**config.mk**
```make
export PLATFORM = asap7
export DESIGN_NAME = accum_sequencer
export DESIGN_NICKNAME = d
export VERILOG_FILES = /design/src/rtl/accum_sequencer.sv
export SDC_FILE = /design/constraint.sdc
export NUM_CORES = 1
export LEC_CHECK = 0
export ABC_CLOCK_PERIOD_IN_PS = 350
export BUFFER_PORTS_ARGS = -buffer_cell BUFx2_ASAP7_75t_R
export CORE_MARGIN = 1
export CORE_UTILIZATION = 32
export CORNER = TC
export CTS_CLUSTER_SIZE = 12
export DETAILED_ROUTE_END_ITERATION = 6
export GPL_TIMING_DRIVEN = 0
export PLACE_DENSITY_LB_ADDON = 0.3
export SLEW_MARGIN = 20
export SYNTH_ARGS = -nofsm -noshare
export SYNTH_HDL_FRONTEND = slang
export SYNTH_SLANG_ARGS = --single-unit
```
**constraint.sdc**
```tcl
# times in ps, capacitances in fF
create_clock -name clk -period 350 [get_ports clk]
set_clock_uncertainty 15 [all_clocks]
set_input_delay 35 -clock clk [delete_from_list [all_inputs] [get_ports clk]]
set_output_delay 35 -clock clk [all_outputs]
set_load 1 [all_outputs]
```
**src/rtl/accum_sequencer.sv**
```systemverilog
// accum_sequencer: button-driven step accumulator with multi-cycle binary-to-BCD conversion.
// Build option ACC_SAT_EN saturates the accumulator on overflow instead of wrapping.
module accum_sequencer #(
    parameter int DATA_W   = 6,
    parameter int STEP_MAX = 10,
    parameter int BTN_SYNC = 2
) (
    input  logic              clk,
    input  logic              reset,
    input  logic              btn,
    input  logic              clr,
    output logic [DATA_W-1:0] acc_q,
    output logic [3:0]        step,
    output logic [3:0]        tens,
    output logic [3:0]        ones,
    output logic              busy,
    output logic              ovf
);
    typedef enum logic [1:0] {IDLE, ADD, CONV} state_t;
    state_t state_q, state_d;
    logic [BTN_SYNC-1:0] sync_q;
    logic sync_prev_q, btn_edge, pend_q, pend_d, ovf_q, ovf_d, carry;
    logic [DATA_W-1:0] acc_d, acc_next, bin_q, bin_d;
    logic [DATA_W+4:0] sum_w;
    logic [3:0] step_q, step_d, tens_q, tens_d, ones_q, ones_d, lo_adj;
    logic [5:0] bcd_q, bcd_d;
    logic [6:0] bcd_shift;
    logic [2:0] cnt_q, cnt_d;

    assign btn_edge = sync_q[BTN_SYNC-1] & ~sync_prev_q;
    assign sum_w    = {5'b0, acc_q} + {{(DATA_W+1){1'b0}}, step_q};
    assign carry    = |sum_w[DATA_W+4:DATA_W];
`ifdef ACC_SAT_EN
    assign acc_next = carry ? '1 : sum_w[DATA_W-1:0];
`else
    assign acc_next = sum_w[DATA_W-1:0];
`endif
    // Result is below 100, so the tens digit never reaches 5 before a shift and needs no add-3.
    assign lo_adj    = bcd_q[3:0] + ((bcd_q[3:0] >= 4'd5) ? 4'd3 : 4'd0);
    assign bcd_shift = {bcd_q[5:4], lo_adj, bin_q[DATA_W-1]};
    assign step = step_q;
    assign tens = tens_q;
    assign ones = ones_q;
    assign ovf  = ovf_q;
    assign busy = state_q != IDLE;

    always_comb begin
        state_d = state_q;
        acc_d   = acc_q;
        step_d  = step_q;
        tens_d  = tens_q;
        ones_d  = ones_q;
        ovf_d   = ovf_q;
        pend_d  = pend_q;
        bin_d   = bin_q;
        bcd_d   = bcd_q;
        cnt_d   = cnt_q;
        if (clr) begin
            state_d = IDLE;
            acc_d   = '0;
            step_d  = '0;
            tens_d  = '0;
            ones_d  = '0;
            ovf_d   = 1'b0;
            pend_d  = 1'b0;
        end else begin
            case (state_q)
                IDLE: if (btn_edge || pend_q) begin
                    state_d = ADD;
                    pend_d  = 1'b0;
                end
                ADD: begin
                    acc_d   = acc_next;
                    ovf_d   = ovf_q | carry;
                    step_d  = (step_q == 4'(STEP_MAX)) ? 4'd0 : step_q + 4'd1;
                    bin_d   = acc_next;
                    bcd_d   = '0;
                    cnt_d   = '0;
                    pend_d  = pend_q | btn_edge;
                    state_d = CONV;
                end
                default: begin
                    bin_d  = bin_q << 1;
                    bcd_d  = bcd_shift[5:0];
                    cnt_d  = cnt_q + 3'd1;
                    pend_d = pend_q | btn_edge;
                    if (cnt_q == 3'(DATA_W - 1)) begin
                        tens_d  = {1'b0, bcd_shift[6:4]};
                        ones_d  = bcd_shift[3:0];
                        state_d = IDLE;
                    end
                end
            endcase
        end
    end

    always_ff @(posedge clk or negedge reset) begin
        if (!reset) begin
            state_q     <= IDLE;
            sync_q      <= '0;
            sync_prev_q <= 1'b0;
            acc_q       <= '0;
            step_q      <= '0;
            tens_q      <= '0;
            ones_q      <= '0;
            ovf_q       <= 1'b0;
            pend_q      <= 1'b0;
            bin_q       <= '0;
            bcd_q       <= '0;
            cnt_q       <= '0;
        end else begin
            state_q     <= state_d;
            sync_q      <= {sync_q[BTN_SYNC-2:0], btn};
            sync_prev_q <= sync_q[BTN_SYNC-1];
            acc_q       <= acc_d;
            step_q      <= step_d;
            tens_q      <= tens_d;
            ones_q      <= ones_d;
            ovf_q       <= ovf_d;
            pend_q      <= pend_d;
            bin_q       <= bin_d;
            bcd_q       <= bcd_d;
            cnt_q       <= cnt_d;
        end
    end
endmodule

```
==> impl_metrics.toml, run 1 <==
[run_status]
status = "finished clean"

[placement]
gp_congestion = 0.521
dp.cells = 337
place_area_um2 = 36.2
io_buffer_count = 22
hpwlAfterDp_um = 394
dp_slack_ps = 16.4

[drt]
wl_m3_um = 248
wl_per_cell_um = 1.57
post-route-drc-count = 0
drt-m2-wl_um = 245
wl_um = 548
firstDrtPassIters = 3
vias = 1985
drt_iter0_drc = 71
ant_nets = 0
wl_m4_um = 37
via_per_inst = 5.69

[worst_hold_path]
min_from = "clr"
worstHoldPathType = "in2reg"
whs_endpoint = "pend_q"
hold_depth = 3

[logic_synthesis]
synth_simple_gate_area_share_pct = 15.4
synth_area_leaders = "DFFASRHQNx1, INVx1, AO21x1, NAND2x1, OAI22x1"
synth_comb_area_leader = "compound AO/OA/AOI/OAI gates"
synth_area_leader_cell = "DFFASRHQNx1"
synthAdderAreaFrac_pct = 1.51
synth-seq-cells = 39
synthArstFlopShare_pct = 100
synth_ff_type = "DFFASRHQNx1"
syn_area_per_cell_um2 = 0.150
yosys.area.top_type_share_pct = 48.0
synth_cells = 205
synth_seq_area_share_pct = 48.0
yosysWarnings = 1
post_synth_num_cell_types = 37
synth_xor_area_share_pct = 5.39
netlist_area_um2 = 30.8
synth_compound_area_share_pct = 20.9

[sta]
holdWs_ps = 0.813
min_period_ps = 338
setup-violations-final = 0
maxSlewHeadroom_pct = 43.4
tightest_slew_ps = 181
drv_slew = 0
hold_viol_final = 0
setup-tns-final_ps = 0
fin_ws_ps = 11.9
fin_crit_sh_pct = 96.6
rsz0062_at_grt = "false"
clock.fmax_mhz = 2960

[floorplan]
die_h_um = 11.8
initial_core_util_pct = 32.4
dieArea_um2 = 140
fp.dieW_um = 11.8
io_pins = 24
rows = 36
core_region_area_um2 = 95.0

[final_layout]
final_net_count = 281
syn2layout_area_growth_pct = 20.2
final_area_um2 = 37.1
layoutNonFillerInstCount = 349
diodes = 0
drive_gt1_share_pct = 30.7
n_fill_cell = 495
post-route-util_pct = 39.0

[setup_path]
end_kind = "register"
critPathMaxFanout = 7
startpoint_type = "register"
path_common_cell = "MAJx2"
r2r-start = "step[1]"
rr_worst_depth = 7
required_ps = 371
worstSetupPathType = "reg2reg"
slowest_delay_ps = 84
critPathBufInv = 1
critPathSlowestCell = "DFFASRHQNx1"
critPathArrivalTime_ps = 359
timing.rr.end = "ovf"
path_cells = "INVx1, FAx1, MAJx2, MAJx2, OR2x6, OR3x1, OAI21x1"
path_delay_family = "adder cells"
rrSetupSlack_ps = 12

[clocking]
cts_tree = "built"
path_clk_slew_ps = 37
cts_max_level = 2
cts_setup_buffers = 0
worstSkewPairLatency_ps = 55
cts_buffer_depth = 2
cts_root_buf = "BUFx2"
cts.sinks = 39
numCtsBuffers = 5

[power]
leakage_nw = 26.9
peakVddDrop_mv = 2.01
powerDensity_nw_per_um2 = 7890
finalPower_mw = 0.293

[run]
drv_cap = 0

[global_routing]
grt_pass1_wl_um = 909
grt_max_degree = 40
grt_overflow = 0
grt_usage_pct = 5.14
first_global_vias = 1864
-- worst max-delay path by stage --
| stage | startpoint | to | slack, ps | cells past startpoint |
|---|---|---|---|---|
| 2_1_floorplan | step[1] | ovf | 33 | 7 |
| 3_3_place_gp | step[1] | ovf | 16 | 7 |
| 3_5_place_dp | step[1] | ovf | 16 | 7 |
| 4_1_cts | step[1] | ovf | 13 | 7 |
| 5_1_grt | step[1] | ovf | 0.5 | 7 |
| 6_report | step[1] | ovf | 12 | 7 |
-- report_power, final --
part,internal [mW],switching [mW],total (mW)
clock network,0.0197,0.0450,0.0647
logic,0.0427,0.0447,0.0874
registers,0.119,0.0216,0.140
total,0.181,0.111,0.293
-- cell type report --
type / count / area (µm²) / area share, %
inverter: 34 / 1.52 / 4.09
buffer: 11 / 1.12 / 3.03
multi-input combinational: 119 / 13.3 / 35.9
timing repair buffer: 26 / 1.90 / 5.11
clock buffer: 6 / 0.437 / 1.18
tap: 72 / 2.10 / 5.66
sequential: 39 / 14.8 / 39.9
clock inverter: 2 / 0.146 / 0.393
tie: 40 / 1.75 / 4.72
-- sequential cells by signal, summed over array words and instances, names as in the netlist --
name,flops
step,4
ovf,1
pend_q,1
tens,3
state_q,2
sync_q,2
ones,4
sync_prev_q,1
bcd_q,6
bin_q,6
acc_q,6
cnt_q,3
-- timing repair --
item,CTS,global route
gates resized for setup,0,0
endpoints found under the hold margin,40,0
hold buffers,4,0
-- logic make-up after synthesis --
kind of cell,count (synthesis)
AO/OA/AOI/OAI,55
XOR/XNOR,10
adder cells (fa/ha/maj),3
buffers and inverters,45
flip-flops,39
other,2
AND/OR/NAND/NOR,51
-- cell usage in the layout, fill, tap and decap left out, types with 4 or more instances in the layout --
cell type / count
AND2x2: 6
AND3x1: 5
AO21x1: 15
AO22x1: 4
AOI21x1: 4
BUFx2: 37
BUFx3: 4
DFFASRHQNx1: 39
INVx1: 32
NAND2x1: 12
NOR2x1: 8
OA211x2: 7
OA21x2: 4
OAI21x1: 6
OAI22x1: 7
OR2x2: 4
OR3x1: 9
TIEHIx1: 39
XNOR2x1: 4
XNOR2x2: 6
-- metal layers --
layer  GRT usage, %  vias to the layer above  part of all wire, %
M2             12.6                     1138                   45
M1                -                      771                    -
M5             1.60                        0                  2.9
M7                0                        -                    0
M3             9.38                       60                   45
M6                0                        0                    0
M4             1.95                       16                  6.8
-- synth_stat cells, types with 3 or more instances --
library cell / number
AND2x2: 6
NOR2x1: 8
AO21x1: 15
XNOR2x2: 6
AOI21x1: 4
OR3x1: 9
OA211x2: 7
AND3x1: 5
BUFx2: 5
OR2x2: 4
OA222x2: 3
AO22x1: 4
XNOR2x1: 4
OAI22x1: 7
OA21x2: 4
OAI21x1: 6
DFFASRHQNx1: 39
BUFx3: 4
INVx1: 32
NAND2x1: 12
-- worst reg2reg max path, delay by kind of cell (launching register included) --
family	cells	stage delay, ps
compound gates	1	9
fa+ha+maj	3	109
buf+inv	1	39
flops	1	84
simple gates	2	63
Power figures use the tool's default switching activity.
==> run 2: changes to the inputs <==
--- a/config.mk
+++ b/config.mk
@@ -6,12 +6,12 @@
 export NUM_CORES = 1
 export LEC_CHECK = 0
 export ABC_CLOCK_PERIOD_IN_PS = 350
-export BUFFER_PORTS_ARGS = -buffer_cell BUFx2_ASAP7_75t_R
 export CORE_MARGIN = 1
 export CORE_UTILIZATION = 32
 export CORNER = TC
 export CTS_CLUSTER_SIZE = 12
 export DETAILED_ROUTE_END_ITERATION = 6
+export DONT_BUFFER_PORTS = 1
 export GPL_TIMING_DRIVEN = 0
 export PLACE_DENSITY_LB_ADDON = 0.3
 export SLEW_MARGIN = 20
==> run 2 against run 1 <==
Worst hold slack better by 5.7 ps; die area is the same; global-route usage about the same; sequential power is essentially flat; critical path depth unchanged; core utilization shrank 1.1 points.
==> impl_metrics.toml, run 2 (synthesis results as in run 1) <==
[run_status]
status = "finished clean"

[final_layout]
drive_gt1_share_pct = 26.2
syn2layout_area_growth_pct = 16.8
layoutNonFillerInstCount = 332
final_net_count = 264
n_fill_cell = 487
reg_top3 = "acc_q (6), bcd_q (6), bin_q (6)"
multi_input_area_um2 = 13.3
diodes = 0
final-seq-area_um2 = 14.8
final_cell_mix = "DFFASRHQNx1, TIEHIx1, INVx1"

[drt]
via_per_inst = 5.87
vias = 1950
wl_um = 554
ant_nets = 0
firstDrtPassIters = 2
post-route-drc-count = 0
wl_per_cell_um = 1.67
drt_iter0_drc = 52

[setup_path]
critPathMaxFanout = 4
worstSetupPathType = "reg2reg"
end_kind = "register"
startpoint_type = "register"
required_ps = 372
critPathArrivalTime_ps = 347

[global_routing]
grt_overflow = 0
grtUsagem4_pct = 2.21
busiest_layer = "M2"
grt_max_degree = 40
grt_usage_pct = 5.17
use_m3_pct = 9.42
use_m2_pct = 12.4
first_global_vias = 1790
grt_pass1_wl_um = 900

[floorplan]
initial_core_util_pct = 32.4
die_h_um = 11.8
dieArea_um2 = 140
io_pins = 24
rows = 36
core_region_area_um2 = 95.0
fp.dieW_um = 11.8

[clocking]
cts_buffer_depth = 2
cts_root_buf = "BUFx2"
cts_tree = "built"
cts_max_level = 2
worstSkewPairLatency_ps = 57
path_clk_slew_ps = 40
cts.sinks = 39
numCtsBuffers = 5
cts_resized = 0

[sta]
maxSlewHeadroom_pct = 44.1
drv_slew = 0
tightest_slew_ps = 179
clock.fmax_mhz = 3070
min_period_ps = 325
rsz0062_at_grt = "false"
setup-tns-final_ps = 0
hold_viol_final = 0
fin_crit_sh_pct = 93.0
setup-violations-final = 0

[power]
leakage_nw = 25.1
powerDensity_nw_per_um2 = 8420
peakVddDrop_mv = 1.90

[placement]
hpwlAfterDp_um = 391
gp_congestion = 0.512
dp.cells = 315
io_buffer_count = 0

[worst_hold_path]
worstHoldPathType = "in2async"

[run]
drv_cap = 0
run 2: routing by layer:
layer | up-vias | wire [µm]
M5 | 0 | 14
M4 | 15 | 46
M7 | - | 0
M1 | 737 | -
M3 | 74 | 249
M2 | 1124 | 244
M6 | 0 | 0
run 2: final cells by class:
cell class	instances	share of cell area, %
inverters	34	4.21
flip-flops and latches	39	41.1
well taps	72	5.83
plain buffers	11	3.12
clock inverters	2	0.486
multi-input cells	119	37.0
repair buffers	9	1.86
clock buffers	6	1.58
tie cells	40	4.86
run 2: path summary, 6_finish.rpt:
kind | startpoint | cells past startpoint | endpoint | slack, ps
worst max-delay path | step[1] | 7 | ovf | 25
worst min-delay path | reset | 2 | acc_q[5] | 7
worst max register to register | step[1] | 7 | ovf | 25
worst min register to register | sync_q[0] | 1 | sync_q[1] | 30
max in group asynchronous | reset | 2 | sync_q[0] | 275
min in group clk | btn | 4 | sync_q[0] | 9
run 2: repair_timing:
| item | 4_1_cts | 5_1_grt |
|---|---|---|
| hold endpoints to repair | 52 | 1 |
| hold buffers | 7 | 1 |
| setup buffers | 0 | 1 |
| setup endpoints to repair | 0 | 2 |
run 2: critical path: stages, from the launching register on:
cell and delay, ps:
DFFASRHQNx1 76, INVx1 35, FAx1 38, MAJx2 37, MAJx2 33, OR2x6 30, OR3x1 33, OAI21x1 9
run 2: power by group:
part / internal, mW / leakage, nW / switching (mW)
combinational: 0.0399 / 18.4 / 0.0436
clock: 0.0296 / 0.853 / 0.0491
sequential: 0.119 / 5.84 / 0.0220
total: 0.188 / 25.1 / 0.115
run 2: per-stage QoR:
step           power [mW]  hold slack (ps)  area [µm²]  setup WS (ps)  utilization (%)
2_1_floorplan       0.214            -1.16        32.5           33.3                -
3_3_place_gp        0.223           0.0349        34.6           11.3             36.4
3_5_place_dp        0.224            0.106        34.6           9.68             36.4
4_1_cts             0.305            0.202        35.8           5.90             37.7
5_1_grt             0.316             5.04        36.0           9.89             37.9
6_report            0.303             6.55        36.0           24.6             37.9
==> run 3: changes to the inputs <==
--- a/config.mk
+++ b/config.mk
@@ -14,6 +14,8 @@
 export DONT_BUFFER_PORTS = 1
 export GPL_TIMING_DRIVEN = 0
 export PLACE_DENSITY_LB_ADDON = 0.3
+export REMOVE_ABC_BUFFERS = 1
+export SETUP_SLACK_MARGIN = 30.0
 export SLEW_MARGIN = 20
 export SYNTH_ARGS = -nofsm -noshare
 export SYNTH_HDL_FRONTEND = slang
==> run 3 against run 2 <==
Register-to-register slack better by 15 ps; non-clock buffer count fell by 3; combinational power is 4.0% lower; core utilization decreased by 0.31 points; sequential cell count unchanged; clock-buffer cell count increased by 1; sequential share of layout area grew 0.34 points; power is 0.66% higher; via count is 0.92% higher; critical path type unchanged.
==> impl_metrics.toml, run 3 (synthesis results as in run 1) <==
[placement]
io_buffer_count = 0
gp_congestion = 0.531
dp_slack_ps = 12.9
hpwlAfterDp_um = 365

[setup_path]
critPathSlowestCell = "DFFASRHQNx1"
slowest_delay_ps = 84
critPathBufInv = 0
required_ps = 371
timing.rr.end = "ovf"
r2r-start = "acc_q[0]"
path_cells = "NOR2x1, FAx1, MAJx2, MAJx2, OR2x6, OR3x1, OAI21x1"
rrSetupSlack_ps = 40
critPathArrivalTime_ps = 332
startpoint_type = "register"
path_delay_family = "adder cells"
rr_worst_depth = 7
path_common_cell = "MAJx2"
worstSetupPathType = "reg2reg"
critPathMaxFanout = 4
end_kind = "register"

[run]
drv_cap = 0

[clocking]
cts_max_level = 2
cts_buffer_depth = 2
cts.sinks = 39
path_clk_slew_ps = 37
numCtsBuffers = 5
cts_root_buf = "BUFx2"
cts_tree = "built"
worstSkewPairLatency_ps = 54

[floorplan]
die_h_um = 11.8
dieArea_um2 = 140
rows = 36
io_pins = 24
core_region_area_um2 = 95.0
fp.dieW_um = 11.8
initial_core_util_pct = 32.4

[worst_hold_path]
min_from = "clr"
hold_depth = 2
whs_endpoint = "acc_q[2]"
worstHoldPathType = "in2reg"

[drt]
wl_per_cell_um = 1.62
post-route-drc-count = 0
ant_nets = 0
wl_um = 534
via_per_inst = 5.98
vias = 1968
drt_iter0_drc = 49
firstDrtPassIters = 3

[sta]
min_period_ps = 310
hold_viol_final = 0
rsz0062_at_grt = "false"
clock.fmax_mhz = 3220
tightest_slew_ps = 171
setup-tns-final_ps = 0
maxSlewHeadroom_pct = 46.4
fin_ws_ps = 39.5
setup-violations-final = 0
fin_crit_sh_pct = 88.7
drv_slew = 0
holdWs_ps = 4.93

[global_routing]
first_global_vias = 1761
grt_overflow = 0
grt_max_degree = 40
grt_usage_pct = 4.95
grt_pass1_wl_um = 869

[final_layout]
final_cell_mix = "DFFASRHQNx1, TIEHIx1, INVx1"
syn2layout_area_growth_pct = 15.8
diodes = 0
post-route-util_pct = 37.6
drive_gt1_share_pct = 25.7
final_net_count = 261
reg_top3 = "acc_q (6), bcd_q (6), bin_q (6)"

[run_status]
status = "finished clean"

[power]
leakage_nw = 24.4
powerDensity_nw_per_um2 = 8540
peakVddDrop_mv = 2.19
finalPower_mw = 0.305
[run 3: cell count changes in the layout (fill, tap and decap cells not counted), sizes merged]
cell  delta
INV      -1
BUF      -2
[run 3: worst reg2reg max path, stage delays in order (launching register included)]
cell	delay, ps
DFFASRHQNx1	84
NOR2x1	23
FAx1	29
MAJx2	36
MAJx2	33
OR2x6	30
OR3x1	33
OAI21x1	9
[run 3: what timing repair did]
item | 4_1_cts | 5_1_grt
setup buffers | 2 | 6
gates resized for setup | 0 | 1
hold buffers | 9 | 0
endpoints found under the setup margin | 5 | 7
hold endpoints to repair | 59 | 0
[run 3: final cells by class]
| type | count | area, µm² |
|---|---|---|
| Clock buffer | 7 | 0.744 |
| Multi-Input combinational cell | 119 | 13.3 |
| Timing Repair Buffer | 17 | 1.41 |
| Tap cell | 72 | 2.10 |
| Sequential cell | 39 | 14.8 |
| Tie cell | 40 | 1.75 |
| Inverter | 34 | 1.53 |
| Fill cell | 478 | 59.3 |
| Clock inverter | 1 | 0.0729 |
[run 3: worst max path at each step]
stage,slack [ps],to,from,cells after the start
floorplan,33,ovf,step[1],7
global placement,15,ovf,step[1],7
detailed placement,13,ovf,step[1],7
CTS,32,tens[0],state_q[1],5
global route,31,ovf,acc_q[0],7
finish,40,ovf,acc_q[0],7
[run 3: power by group]
| part | switching, mW | leakage (nW) | total (mW) | internal, mW |
|---|---|---|---|---|
| clock network | 0.0445 | 0.964 | 0.0817 | 0.0372 |
| logic | 0.0406 | 17.6 | 0.0802 | 0.0396 |
| registers | 0.0242 | 5.84 | 0.143 | 0.119 |
| total | 0.109 | 24.4 | 0.305 | 0.196 |
[run 3: routing by layer]
layer	vias up	GRT usage (%)	wire length, µm
M2	1124	11.3	215
M3	96	9.44	248
M6	0	0	0
M5	0	1.39	15
M1	733	-	-
M4	15	2.30	55
M7	-	0	0
[run 3: per-stage QoR]
step,area [µm²],std cells
global placement,33.5,304
finish,35.7,329
global route,35.7,329
CTS,35.1,323
floorplan,31.4,232
detailed placement,33.5,304
